==> config.mk <==
export PLATFORM = ihp-sg13g2
export DESIGN_NAME = add_flag_pipe
export DESIGN_NICKNAME = d
export VERILOG_FILES = /design/src/rtl/add_flag_pipe.sv
export SDC_FILE = /design/constraint.sdc
export NUM_CORES = 1
export LEC_CHECK = 0
export ABC_AREA = 0
export BUFFER_PORTS_ARGS = -buffer_cell sg13g2_buf_2
export CAP_MARGIN = 15
export CORE_AREA = 20 20 83 86
export CTS_CLUSTER_DIAMETER = 80
export CTS_CLUSTER_SIZE = 6
export DETAILED_ROUTE_END_ITERATION = 8
export DIE_AREA = 0 0 103 106
export GPL_TIMING_DRIVEN = 0
export HOLD_SLACK_MARGIN = 0.15
export PLACE_DENSITY = 0.3
export SLEW_MARGIN = 25
export SYNTH_ARGS = -nofsm -noshare
export SYNTH_HDL_FRONTEND = slang
export SYNTH_SLANG_ARGS = --single-unit
export TNS_END_PERCENT = 50
==> constraint.sdc <==
create_clock -name clk -period 1.84 [get_ports clk]
set_clock_uncertainty 0.1 [all_clocks]
set_input_delay 0.092 -clock clk [delete_from_list [all_inputs] [get_ports clk]]
set_output_delay 0.092 -clock clk [all_outputs]
set_load 0.005 [all_outputs]
==> src/rtl/add_flag_pipe.sv <==
// ============================================================================
// add_flag_pipe
//
// Pipelined adder that also reports status flags. Each operand pair is
// extended to the result width and added. The result y and the carry,
// overflow, zero and negative flags leave through a valid/ready pipeline
// of LATENCY register stages. All arithmetic is done in front of stage 0.
// Later stages only move the finished result along.
//
// Optional feature macro:
//   ADD_FLAG_SAT_EN  - when defined, an overflowing result saturates
//                      (signed: to max positive / min negative, unsigned:
//                      to all ones). flag_c / flag_v still report the raw
//                      overflow, and flag_z / flag_n follow the saturated y.
//
// Parameters:
//   A_SIGNED, B_SIGNED  operand signedness (sign extension only if both set)
//   A_WIDTH, B_WIDTH    operand widths
//   Y_WIDTH             result width, 1..48
//   LATENCY             register stages from accept to output, 1..3
//
// Ports:
//   clk        clock, all state on the rising edge
//   rst_n      synchronous active-low reset
//   in_valid   operand pair valid
//   in_ready   pipeline can accept a pair this cycle
//   a, b       operands
//   out_valid  result valid
//   out_ready  consumer accepts the result
//   y          sum (wrapped, or saturated with ADD_FLAG_SAT_EN)
//   flag_c     unsigned carry-out
//   flag_v     signed overflow
//   flag_z     y is all zero
//   flag_n     y MSB
// ============================================================================
module add_flag_pipe #(
  parameter int A_SIGNED = 0,
  parameter int B_SIGNED = 0,
  parameter int A_WIDTH  = 1,
  parameter int B_WIDTH  = 1,
  parameter int Y_WIDTH  = 1,
  parameter int LATENCY  = 1
) (
  input  logic               clk,
  input  logic               rst_n,
  input  logic               in_valid,
  output logic               in_ready,
  input  logic [A_WIDTH-1:0] a,
  input  logic [B_WIDTH-1:0] b,
  output logic               out_valid,
  input  logic               out_ready,
  output logic [Y_WIDTH-1:0] y,
  output logic               flag_c,
  output logic               flag_v,
  output logic               flag_z,
  output logic               flag_n
);

  // Sign extension only applies when both operands are signed.
  localparam bit EXT_SIGNED = (A_SIGNED != 0) && (B_SIGNED != 0);
  localparam int MAX_AB     = (A_WIDTH > B_WIDTH) ? A_WIDTH : B_WIDTH;
  localparam int MAXW       = (MAX_AB > Y_WIDTH) ? MAX_AB : Y_WIDTH;
  // Stage payload: {y, c, v, z, n}
  localparam int DW         = Y_WIDTH + 4;

  logic [MAXW-1:0]    w_aWide;
  logic [MAXW-1:0]    w_bWide;
  logic [Y_WIDTH-1:0] w_aExt;
  logic [Y_WIDTH-1:0] w_bExt;
  logic [Y_WIDTH:0]   w_sum;
  logic [Y_WIDTH-1:0] w_yRaw;
  logic [Y_WIDTH-1:0] w_yFinal;
  logic               w_carry;
  logic               w_ovf;
  logic               w_zero;
  logic               w_neg;
  logic [DW-1:0]      w_stage0Data;
  logic [DW-1:0]      w_outData;

  logic [2:0]         r_valid;
  logic [DW-1:0]      r_data0;
  logic [DW-1:0]      r_data1;
  logic [DW-1:0]      r_data2;

  logic               w_ready0;
  logic               w_ready1;
  logic               w_ready2;

  // Widen both operands to a common width. Narrow operands get extended.
  // Wide operands get truncated later, when the low Y_WIDTH bits are taken.
  always_comb begin
    if (EXT_SIGNED) begin
      w_aWide = MAXW'($signed(a));
      w_bWide = MAXW'($signed(b));
    end else begin
      w_aWide = MAXW'(a);
      w_bWide = MAXW'(b);
    end
  end

  assign w_aExt  = w_aWide[Y_WIDTH-1:0];
  assign w_bExt  = w_bWide[Y_WIDTH-1:0];
  assign w_sum   = {1'b0, w_aExt} + {1'b0, w_bExt};
  assign w_yRaw  = w_sum[Y_WIDTH-1:0];
  assign w_carry = w_sum[Y_WIDTH];

  // Overflow means both operands have the same MSB and the result MSB differs.
  // This is computed the same way in signed and unsigned mode.
  assign w_ovf = (w_aExt[Y_WIDTH-1] == w_bExt[Y_WIDTH-1]) &&
                 (w_yRaw[Y_WIDTH-1] != w_aExt[Y_WIDTH-1]);

`ifdef ADD_FLAG_SAT_EN
  // Clamp an overflowing result. In signed mode the sign of the operands
  // picks the rail. In unsigned mode only carry-out saturates, to all ones.
  always_comb begin
    w_yFinal = w_yRaw;
    if (EXT_SIGNED && w_ovf) begin
      w_yFinal              = {Y_WIDTH{~w_aExt[Y_WIDTH-1]}};
      w_yFinal[Y_WIDTH-1]   = w_aExt[Y_WIDTH-1];
    end else if (!EXT_SIGNED && w_carry) begin
      w_yFinal = '1;
    end
  end
`else
  assign w_yFinal = w_yRaw;
`endif

  // Zero and negative flags follow the value that is actually delivered.
  assign w_zero       = (w_yFinal == '0);
  assign w_neg        = w_yFinal[Y_WIDTH-1];
  assign w_stage0Data = {w_yFinal, w_carry, w_ovf, w_zero, w_neg};

  // Backward ready chain. A stage can load when it is empty or when its
  // content leaves this cycle, so a full pipe still streams one per cycle.
  // Stages beyond LATENCY read as always-ready and are never loaded.
  always_comb begin
    w_ready0 = 1'b1;
    w_ready1 = 1'b1;
    w_ready2 = 1'b1;
    case (LATENCY)
      1: begin
        w_ready0 = !r_valid[0] || out_ready;
      end
      2: begin
        w_ready1 = !r_valid[1] || out_ready;
        w_ready0 = !r_valid[0] || w_ready1;
      end
      default: begin
        w_ready2 = !r_valid[2] || out_ready;
        w_ready1 = !r_valid[1] || w_ready2;
        w_ready0 = !r_valid[0] || w_ready1;
      end
    endcase
  end

  assign in_ready = w_ready0;

  // Pipeline registers. A stage's payload only changes when new valid data
  // arrives, so a stalled output holds y and the flags steady. Reset clears
  // every valid bit and the payloads, so y and the flags read zero afterwards.
  always_ff @(posedge clk) begin
    if (!rst_n) begin
      r_valid <= '0;
      r_data0 <= '0;
      r_data1 <= '0;
      r_data2 <= '0;
    end else begin
      if (w_ready0) begin
        r_valid[0] <= in_valid;
        if (in_valid) begin
          r_data0 <= w_stage0Data;
        end
      end
      if ((LATENCY >= 2) && w_ready1) begin
        r_valid[1] <= r_valid[0];
        if (r_valid[0]) begin
          r_data1 <= r_data0;
        end
      end
      if ((LATENCY >= 3) && w_ready2) begin
        r_valid[2] <= r_valid[1];
        if (r_valid[1]) begin
          r_data2 <= r_data1;
        end
      end
    end
  end

  // The last populated stage drives the outputs.
  always_comb begin
    w_outData = r_data0;
    out_valid = r_valid[0];
    if (LATENCY == 2) begin
      w_outData = r_data1;
      out_valid = r_valid[1];
    end else if (LATENCY >= 3) begin
      w_outData = r_data2;
      out_valid = r_valid[2];
    end
  end

  assign {y, flag_c, flag_v, flag_z, flag_n} = w_outData;

endmodule

==> flow_results.org, run 1 <==
** Synth
- Synth warnings :: 1
- Register bit total from synthesis :: 4
- Synthesis instantiated 13 different standard cells from the library.
- Dividing the synthesized area by the synthesized cell count gives 16.5 um2.
- Yosys top cell by area :: dfrbpq_1
- Number of standard cells after synthesis :: 22
- Seq/Total Area, Yosys :: 54.0%
- In the post-synthesis netlist, the biggest area contributors are dfrbpq_1, o21ai_1, a21oi_1.
- The synthesized design devotes to its leading area cell type 54.0% of total area.
- After synthesis the cells add up to 363 um2.

** Final layout
- Layout filler cell count :: 284
- Final-stage net count :: 56
- Final Non-Filler Cells :: 48
- In the final layout, the multi-input gates occupy 118 um2.
- Sequential Area :: 196 um2
- Area growth from synthesis to final layout :: 79.5%
- Fraction of final layout cells with drive strength greater than 1 :: 35.4%
- Antenna cells :: 0
- Core occupancy in the finished layout :: 17.3%

** STA
- Post-layout min period :: 1.54 ns
- For the final routed database, the setup TNS stands at 0 ns.
- Tightest slew margin relative to the limit :: 95.1%
- Timing would allow up to 650 MHz.
- At the pin with the least slew margin, the transition time is 0.124 ns.
- Unrepaired setup endpoints after global routing :: no
- The worst path uses 83.6% of the clock period.
- The number of slew-limit violations in the final report was 0.
- The max-fanout violation count came to 0.
- The final-report hold violation count came to 0.
- Count of endpoints failing setup in the final report :: 0

** Critical path
- Category of the most critical setup path :: in2reg
- Slowest cell delay on critical path :: 0.40 ns
- Along the worst path, the maximum fanout reaches 5.
- Cell class contributing the biggest share of worst-path delay :: buffers and inverters
- The critical path contains buffers and inverters numbering 4 combined.
- Required @ worst endpoint :: 1.77 ns
- Type of element launching the critical path :: input pin
- Beginning of the worst register-to-register path :: r_valid[0]$_SDFFE_PN0P_
- Walking the worst path, the cells encountered are dlygate4sd3_1 -> buf_2 -> nand4_1 -> dlygate4sd3_1 -> a21oi_1 -> dlygate4sd3_1.
- The cell that appears most often on the critical path is dlygate4sd3_1.
- Cell with the biggest individual delay on the critical path :: dlygate4sd3_1
- Minimum setup slack among reg-to-reg paths :: 0.37 ns
- The worst register-to-register path ends at r_data0[3]$_SDFFE_PN0P_.
- Kind of capture point of the worst setup path :: register
- In this run the number of cells on the critical path is 6.
- At the worst endpoint, the arrival time is 1.46 ns.
- R2R cell count :: 6

** Clock tree
- Buffer cell driving the clock tree root :: buf_2
- After clock tree synthesis, the clock-pin slew on the worst setup and hold paths is 0.03 ns.
- The clock reaches the later pin of the worst-skew pair after 0.14 ns.
- Buffers from clock root to sink, at most :: 2
- Clk sink count :: 4
- H-tree depth :: 1
- Clock tree from TritonCTS :: done
- In this run, CTS created clock tree buffers numbering 3.
- After clock tree synthesis, the setup repair step added 0 buffers.

** Place
- The number of placed instances, taps included, is 37.
- Port buffer count :: 12
- Detailed placement finished with a half-perimeter wire length of 772 um.
- Routability-driven placement finished with a final weighted congestion of 0.499.

** Floorplan
- Core box area :: 3770 um2
- Initial Utilization :: 9.62%
- Width of the die :: 103 um
- The initialized floorplan defines 16 standard-cell rows.
- Vertical die dimension :: 106 um
- Boundary pin count :: 13
- Full die area :: 10900 um2
- Across the placement rows, the number of tap cells is 0.

** GRT
- Metal4 track demand over resource in global routing :: 0%
- The total overflow left after global routing is 0.
- The number of antenna violations at the first check in global routing was 0.
- Metal2 demand-to-capacity share in global routing :: 3.77%
- Most Crowded Layer GR :: Metal2
- The number of global-route vias before repair was 244.
- The first global-routing pass estimated 1530 um of wire.
- Entering global routing, the biggest net connects 6 pins.
- Combined global-route utilization of all metal layers :: 1.41%
- In the global route stage, Metal3 resource usage came out at 2.11%.

** Hold path
- In this run the most critical hold path is launched from out_ready.
- The worst hold path belongs to the class in2reg.
- Sink of the worst hold path :: r_data0[1]$_SDFFE_PN0P_
- Along the worst hold path, the cell count comes to 4.

** Route
- Via/cell ratio :: 4.23
- Once detail routing completed, the nets flagged for antenna violations numbered 0.
- Across all layers, the routed design uses 203 vias.
- Post-detailed-route DRC marker count :: 0
- For this run, the detailed router's first-pass iteration total came to 2.
- Dividing the detail-routed wire length by the instance count gives 20.0 um.
- For this block, the initial DRC count from the detailed router was 1.
- Total wirelength of the detailed-routed design :: 958 um

** Power and ir drop
- Total design power :: 0.214 mW
- Dividing total power by cell area gives a power density of 329 nW/um2.
- P_leak :: 198 nW
- IR analysis of the VDD net gives a maximum drop of 0.000724 V.

** Flow run
- Max-Cap Viols :: 0

** Run status
- Run status :: complete, no violations
-- registers in the layout (all words and copies together) (netlist names) --
signal   cells
r_data0      3
r_valid      1
-- final cells by class --
cell class              instances  area share [%]
repair buffers                 20            36.8
flip-flops and latches          4            30.1
multi-input cells              11            18.1
tie cells                       4            4.46
clock buffers                   3            4.18
inverters                       4            4.18
plain buffers                   2            2.23
-- placed cells by master, fill, tap and decap left out --
| cell type | instances |
|---|---|
| buf_1 | 2 |
| inv_1 | 3 |
| inv_4 | 1 |
| a21o_1 | 1 |
| and3_1 | 1 |
| nand3_1 | 1 |
| xnor2_1 | 1 |
| dfrbpq_1 | 4 |
| nor2b_2 | 1 |
| a21oi_1 | 2 |
| buf_2 | 15 |
| nand4_1 | 1 |
| o21ai_1 | 3 |
| dlygate4sd3_1 | 8 |
| tiehi | 4 |
-- timing repair --
action	CTS	global route
hold buffers	8	0
endpoints found under the hold margin	4	0
setup endpoints to repair	0	0
resized for setup	0	0
-- kinds of logic after synthesis --
logic type	synth area share, %
other	2.00
buffers and inverters	11.5
AO/OA/AOI/OAI	16.0
XOR/XNOR	4.00
AND/OR/NAND/NOR	12.5
flip-flops	54.0
-- cells in the mapped netlist --
cell and number:
nand3_1 1, a21oi_1 2, xnor2_1 1, and3_1 1, o21ai_1 3, buf_1 2
inv_4 1, dfrbpq_1 4, a21o_1 1, nor2b_2 1, nand4_1 1, inv_1 3
tiehi 1
-- metal layers --
| layer | vias to the layer above | wire length (um) |
|---|---|---|
| Metal3 | 0 | 476 |
| Metal5 | - | 0 |
| Metal2 | 81 | 481 |
| Metal1 | 122 | - |
| Metal4 | 0 | 0 |
-- worst reg2reg max path, delay by kind of cell, from the launching register on --
family / cells / stage delay (ns)
AOI/OAI and AO/OA: 1 / 0.07
buffers and inverters: 3 / 0.80
DFF: 1 / 0.17
and+or+nand+nor: 2 / 0.22
-- through the flow --
stage	worst slack (ns)	hold WS [ns]	cell area, um2
after floorplan	1.07	0.0766	385
after global placement	1.04	0.170	494
after detailed placement	1.05	0.170	494
after CTS	0.313	0.162	651
after global routing	0.236	0.187	651
final	0.302	0.155	651
-- where the power goes --
| group | internal (mW) | switching (mW) |
|---|---|---|
| logic | 0.0218 | 0.0115 |
| registers | 0.124 | 0.00166 |
| clock network | 0.0318 | 0.0234 |
| total | 0.178 | 0.0366 |
-- worst max path at each step --
stage	startpoint	end	slack, ns
global route	in_valid	r_data0[3]$_SDFFE_PN0P_	0.24
finish	in_valid	r_data0[3]$_SDFFE_PN0P_	0.30
floorplan	r_valid[0]$_SDFFE_PN0P_	r_data0[0]$_SDFFE_PN0P_	1.07
CTS	b	r_data0[3]$_SDFFE_PN0P_	0.31
global placement	r_valid[0]$_SDFFE_PN0P_	r_data0[0]$_SDFFE_PN0P_	1.04
detailed placement	r_valid[0]$_SDFFE_PN0P_	r_data0[0]$_SDFFE_PN0P_	1.05
No activity file was read; power rests on OpenSTA's default activity.
==> run 2: changes to the inputs <==
Clock period 1.84 ns to 1.4 ns, I/O delays scaled along.
==> run 2 against run 1 <==
  * First-iteration DRC count did not move
  * Highest routed layer unchanged
  * Cell count is 2.1% higher
  * Sequential power rose by 31%
  * Combinational power increased by 40%
  * Final area grew 2.5%
  * Clock power up 32%
  * Sequential share of layout area shrank 0.74 points
  * Largest cell class unchanged
  * Global-route usage barely moved
  * Flip-flop and latch count unchanged
==> flow_results.org, run 2 (synthesized netlist as in run 1, its figures left out) <==
** Place
- The total placed instance area came to 494 um2 (unchanged).
- The count of input and output buffers is 12 (unchanged).
- HPWL after DPL :: 772 um (unchanged)
- Placer congestion estimate :: 0.499 (unchanged)
- Place WS :: 0.606 ns (-0.440 ns)
- The number of cells after detailed placement came to 37 (unchanged).

** Final layout
- The post-route core utilization came to 17.7% (+0.43 points).
- Largest register FFs :: 3 (unchanged)
- Area growth from synthesis to final layout :: 84.0%
- Register bank with the most flops :: r_data0
- Leaving out fill and tap cells, the most frequent cell in the layout is buf_2.
- Top flop regs :: r_data0 (3), r_valid (1)
- Area of all placed cells without fillers :: 668 um2 (+2.5%)
- The share of final-layout standard cells stronger than drive strength 1 was 34.7% (-0.72 points).
- The antenna diode count is 0 (unchanged).
- Final-stage net count :: 57 (+1.8%)
- Final Non-Filler Cells :: 49 (+2.1%)
- Top library cells by usage in the layout, fill and taps aside :: buf_2, dlygate4sd3_1, dfrbpq_1, tiehi

** GRT
- Antenna violations before repair :: 0 (unchanged)
- Largest net degree at the start of global routing :: 6 (unchanged)
- Via count of the first global-routing pass :: 247 (+1.2%)
- The total routing resource utilization after global routing came to 1.42% (+0.0096 points).
- The global-route congestion overflow total is 0 (unchanged).
- The global-route wire length before repair came to 1530 um (+0.46%).

** Route
- The first-pass detailed-route iteration total is 2 (unchanged).
- Count of routing violations after the opening detailed-route iteration :: 1 (unchanged)
- Total wirelength of the detailed-routed design :: 972 um (+1.5%)
- Via/cell ratio :: 4.29 (+1.3%)
- Post-route Metal2 wirelength :: 483 um (+0.42%)
- The detailed-route DRC error count was 0 (unchanged).
- Antenna violation net count after detailed routing :: 0 (unchanged)
- Mean routed wirelength per cell :: 19.8 um (-0.61%)
- The wire length on Metal4 is 0 um (unchanged).
- WL Metal3 :: 488 um (+2.5%)
- Total via count after detailed routing :: 210 (+3.4%)

** Critical path
- STA classifies the critical path endpoint as a register.
- The endpoint arrival time on the critical path is 1.23 ns (-0.23 ns).
- The signal on the critical path passes through dlygate4sd3_1 -> buf_2 -> nor2b_2 -> inv_4 -> a21o_1 -> and3_1 -> dlygate4sd3_1.
- The delay of the slowest cell on the worst path was 0.36 ns (-0.04 ns).
- The buffering stage count on the worst path with inverters included was 4 (unchanged).
- Cell class contributing the biggest share of worst-path delay :: buffers and inverters
- Largest driver fanout on the critical path :: 4 (-1)
- The largest individual stage delay along the critical path comes from the cell dlygate4sd3_1.
- Type of element launching the critical path :: input pin
- Among the stages of the critical path, the cell type that occurs most often is dlygate4sd3_1.
- The data required time of the critical path was 1.33 ns (-0.44 ns).
- Category of the most critical setup path :: in2reg

** STA
- Unrepaired setup endpoints after global routing :: no
- Hold Slack :: 0.222 ns (+0.0668 ns)
- Measured slew at the worst slew-check pin :: 0.124 ns (+0.0000226 ns)
- The final number of setup-violating endpoints is 0 (unchanged).
- Final slew viol count :: 0 (unchanged)
- The final-report hold violation count was 0 (unchanged).
- Max-fanout violation count :: 0 (unchanged)
- Final critical-path share of the clock period :: 92.9%
- Tightest slew margin relative to the limit :: 95.1% (about the same)
- The worst path needs 1.30 ns of the cycle, external delays included.
- Based on the critical path, the design can be clocked at up to 769 MHz.
- The worst path setup slack after routing came to 0.0995 ns (-0.203 ns).
- Final TNS setup :: 0 ns (unchanged)

** Clock tree
- Clock-pin slew on the worst setup and hold paths :: 0.03 ns (about the same)
- Number of clock buffers inserted by TritonCTS :: 3 (unchanged)
- Clock tree synthesis selected as its root buffer the cell buf_2.
- Clock tree from TritonCTS :: done
- The number of setup buffers added after CTS was 0 (unchanged).
- Latest clock arrival within the worst-skew pair :: 0.14 ns (about the same)
- The number of levels the H-tree was split into came to 1 (unchanged).
- Clk sink count :: 4 (unchanged)
- The maximum root-to-sink buffer count came to 2 (unchanged).

** Power and ir drop
- The part of the total power dissipated in sequential elements came to 58.0% (-0.6 points).
- Switch Pwr :: 0.0487 mW (+33%)
- The power density normalized to cell area came to 426 nW/um2 (+30%).
- Clk pwr share :: 25.6% (-0.3 points)
- Worst-case vdd ir drop :: 0.000952 V (+31%)
- The static leakage is 197 nW (-0.40%).
- The switching power share of the total came to 17.1% (+0.022 points).
- The total power was 0.285 mW (+33%).
- Internal :: 0.236 mW (+33%)
- Combinational share of power :: 16.4% (+0.8 points)

** Floorplan
- The I/O pin count came to 13 (unchanged).
- The initial cell density of the core was 9.62% (unchanged).
- Full die area :: 10900 um2 (unchanged)
- The cell row count is 16 (unchanged).
- The number of well-tap cells placed is 0 (unchanged).
- Width of the die :: 103 um (unchanged)
- The vertical die dimension was 106 um (unchanged).
- The core area was 3770 um2 (unchanged).

** Hold path
- The tightest min-delay check is of the reg2reg type.

** Run status
- The flow ran to the end, and the final reports show no timing, DRC or antenna violations.

** Flow run
- The number of max-capacitance violations reported is 0 (unchanged).
[run 2: worst register-to-register path, delay by kind of cell, from the launching register on]
| family | cells | stage delay [ns] |
|---|---|---|
| buf+inv | 2 | 0.41 |
| simple gates | 2 | 0.24 |
| flops | 1 | 0.18 |
| compound gates | 1 | 0.12 |
[run 2: area by class of cell]
| class | count | area (um2) |
|---|---|---|
| timing repair buffer | 21 | 256 |
| multi-input combinational | 11 | 118 |
| fill | 283 | 3110 |
| inverter | 4 | 27.2 |
| sequential | 4 | 196 |
| tie | 4 | 29.0 |
| buffer | 2 | 14.5 |
| clock buffer | 3 | 27.2 |
[run 2: layer usage]
metal	vias to the layer above	track usage, %	share of wire (%)
Metal5	-	0	0
Metal4	0	0	0
Metal3	0	2.17	50
Metal2	86	3.72	50
Metal1	124	-	-
[run 2: final timing paths]
path	start	end	slack, ns	depth (start not counted)
max reg2reg	r_valid[0]$_SDFFE_PN0P_	r_data0[0]$_SDFFE_PN0P_	0.24	5
min reg2reg	r_data0[3]$_SDFFE_PN0P_	r_data0[3]$_SDFFE_PN0P_	0.22	2
min	r_data0[3]$_SDFFE_PN0P_	r_data0[3]$_SDFFE_PN0P_	0.22	2
max	out_ready	r_data0[0]$_SDFFE_PN0P_	0.1	7
[run 2: power by group through the flow]
| stage | logic (mW) | clock network, mW | registers [mW] |
|---|---|---|---|
| 2_1_floorplan | 0.0131 | 0 | 0.166 |
| 3_3_place_gp | 0.0311 | 0 | 0.167 |
| 3_5_place_dp | 0.0308 | 0 | 0.167 |
| 4_1_cts | 0.0471 | 0.0765 | 0.165 |
| 5_1_grt | 0.0515 | 0.0804 | 0.166 |
| 6_report | 0.0466 | 0.0730 | 0.165 |
[run 2: timing repair]
action,in CTS,in global routing
hold buffers,9,0
gates resized for setup,0,0
hold endpoints to repair,4,0
endpoints found under the setup margin,0,0
==> run 3: changes to the inputs <==
==> constraint.sdc (replaced) <==
create_clock -name clk -period 1.4 [get_ports clk]
set_clock_uncertainty 0.1 [all_clocks]
set_input_delay 0.28 -clock clk [delete_from_list [all_inputs] [get_ports clk]]
set_output_delay 0.28 -clock clk [all_outputs]
set_load 0.005 [all_outputs]
==> run 3 against run 2 <==
  * Clock power about the same
  * Critical endpoint is now in_ready
  * Largest power group unchanged
  * Clock-buffer cell count unchanged
  * Cell count decreased by 18%
  * Highest routed layer unchanged
  * Final area decreased by 22%
  * Sequential power about the same
  * Largest cell class is now flip-flops and latches
==> flow_results.org, run 3 (synthesized netlist as in run 1, its figures left out) <==
** Run status
- The run finished with clean final reports.

** Flow run
- The number of max-capacitance violations reported was 0 (unchanged).

** GRT
- The number of global-route vias before repair came to 211 (-15%).
- Overflow after GRT :: 0 (unchanged)
- Largest net degree at the start of global routing :: 6 (unchanged)
- The total routing resource utilization after global routing was 1.35% (-0.067 points).
- The number of antenna violations at the first check in global routing is 0 (unchanged).
- The global-route wire length before repair was 1400 um (-8.9%).

** Critical path
- Slowest cell delay on critical path :: 0.18 ns (-0.18 ns)
- Type of element launching the critical path :: register
- Kind of capture point of the worst setup path :: primary output
- Cell with the biggest individual delay on the critical path :: dfrbpq_1
- Largest driver fanout on the critical path :: 4 (unchanged)
- The endpoint arrival time on the critical path was 0.60 ns (-0.63 ns).
- Cell class contributing the biggest share of worst-path delay :: flip-flops
- The critical path goes through nor2b_2 -> inv_4 -> buf_2.
- The data required time of the critical path was 1.02 ns (-0.31 ns).
- The worst setup path is of the reg2out kind.
- The buffering stage count on the worst path with inverters included is 2 (-2).

** STA
- The final number of setup-violating endpoints is 0 (unchanged).
- The worst slew margin relative to its limit is 95.1% (about the same).
- The share of the clock period used by the worst path after layout is 70.4% (-23 points).
- The setup TNS after final layout came to 0 ns (unchanged).
- Hold Slack :: 0.210 ns (-0.0114 ns)
- The max-fanout violation count came to 0 (unchanged).
- The final-report hold violation count was 0 (unchanged).
- Measured slew at the worst slew-check pin :: 0.124 ns (-0.000280 ns)
- The peak clock frequency supported by timing was 1020 MHz (+32%).
- The worst path setup slack after routing came to 0.415 ns (+0.316 ns).
- Unrepaired setup endpoints after global routing :: no
- Final slew viol count :: 0 (unchanged)
- Post-layout min period :: 0.985 ns (-0.316 ns)

** Route
- Via/cell ratio :: 4.63 (+7.9%)
- The per-cell routed wire length is 22.3 um (+12%).
- Total wirelength of the detailed-routed design :: 892 um (-8.2%)
- Antenna violation net count after detailed routing :: 0 (unchanged)
- The detailed-route DRC error count was 0 (unchanged).
- Count of routing violations after the opening detailed-route iteration :: 1 (unchanged)
- Total via count after detailed routing :: 185 (-12%)
- The first-pass detailed-route iteration total is 2 (unchanged).

** Place
- The total placed instance area came to 494 um2 (unchanged).
- Place WS :: 0.435 ns (-0.172 ns)
- Placer congestion estimate :: 0.499 (unchanged)
- Port buffer count :: 12 (unchanged)
- Number of cells in the design after placement :: 37 (unchanged)
- HPWL after DPL :: 772 um (unchanged)

** Clock tree
- Number of clock buffers inserted by TritonCTS :: 3 (unchanged)
- The number of levels the H-tree was split into is 1 (unchanged).
- Buffers from clock root to sink, at most :: 2 (unchanged)
- Post CTS Setup Buffer Count :: 0 (unchanged)
- The clock-pin slew on the worst setup and hold paths came to 0.03 ns (about the same).
- TritonCTS built the clock tree.
- CTS placed an instance of buf_2 at the clock tree root.
- The post-CTS resize count came to 0 (unchanged).
- Post-CTS Hold Buffers :: 0 (-9)
- The insertion delay of the later-clocked pin in the worst-skew pair was 0.14 ns (about the same).
- Clk sink count :: 4 (unchanged)

** Final layout
- Leaving out fill and tap cells, the most frequent cells in the layout are buf_2, dfrbpq_1, tiehi.
- Layout filler cell count :: 291 (+2.8%)
- The post-route cell area came to 521 um2 (-22%).
- Area growth from synthesis to final layout :: 43.5%
- More flip-flops sit in one register than any other, and that register is r_data0.
- Final-stage net count :: 48 (-16%)
- Core occupancy in the finished layout :: 13.8% (-3.9 points)
- Leaving out fill and tap cells, the most frequent cell in the layout is buf_2.
- Antenna cells :: 0 (unchanged)
- Top flop regs :: r_data0 (3), r_valid (1)
- Fraction of final layout cells with drive strength greater than 1 :: 42.5% (+7.8 points)
- Final Non-Filler Cells :: 40 (-18%)
- Largest register FFs :: 3 (unchanged)

** Floorplan
- The core area is 3770 um2 (unchanged).
- Boundary pin count :: 13 (unchanged)
- The cell row count was 16 (unchanged).
- The area of the die was 10900 um2 (unchanged).
- Initial Utilization :: 9.62% (unchanged)
- Tapcells inserted :: 0 (unchanged)
- The die boundary width came to 103 um (unchanged).
- The vertical die dimension was 106 um (unchanged).

** Power and ir drop
- The total power came to 0.268 mW (-5.9%).
- The power density normalized to cell area was 514 nW/um2 (+21%).
- Worst-case vdd ir drop :: 0.000952 V (about the same)
- P_leak :: 203 nW (+3.2%)

** Hold path
- The path class of the tightest hold or removal check is in2reg.
run 3: cell count changes in the layout (fill, tap and decap cells not counted), sizes merged:
cell	delta
dlygate4sd3	-9
run 3: final timing paths:
kind,startpoint,to,slack [ns],cells after the start
setup reg to reg,r_valid[0]$_SDFFE_PN0P_,r_data0[0]$_SDFFE_PN0P_,0.61,4
hold / removal,rst_n,r_valid[0]$_SDFFE_PN0P_,0.21,3
setup / recovery,r_valid[0]$_SDFFE_PN0P_,in_ready,0.42,3
hold reg to reg,r_data0[1]$_SDFFE_PN0P_,r_data0[1]$_SDFFE_PN0P_,0.22,2
run 3: cell type report:
cell class | instances | area (um2) | area share (%)
Clock buffer | 3 | 27.2 | 5.23
Buffer | 2 | 14.5 | 2.79
Tie cell | 4 | 29.0 | 5.57
Timing Repair Buffer | 12 | 109 | 20.9
Inverter | 4 | 27.2 | 5.23
Sequential cell | 4 | 196 | 37.6
Multi-Input combinational cell | 11 | 118 | 22.6
run 3: per-layer routing:
metal   wire length [um]  share of wire [%]  track usage, %
Metal2               395                 44            3.26
Metal5                 0                  0               0
Metal3               497                 56            2.27
Metal4                 0                  0               0
run 3: where the power goes:
group | switching (mW) | internal, mW | total, mW
Sequential | 0.00226 | 0.163 | 0.165
Clock | 0.0307 | 0.0418 | 0.0727
Combinational | 0.0137 | 0.0164 | 0.0300
run 3: worst register-to-register path, stage delays in order, from the launching register on:
cell and delay (ns):
dfrbpq_1 0.18, nor2b_2 0.16, inv_4 0.05, a21o_1 0.11, and3_1 0.08
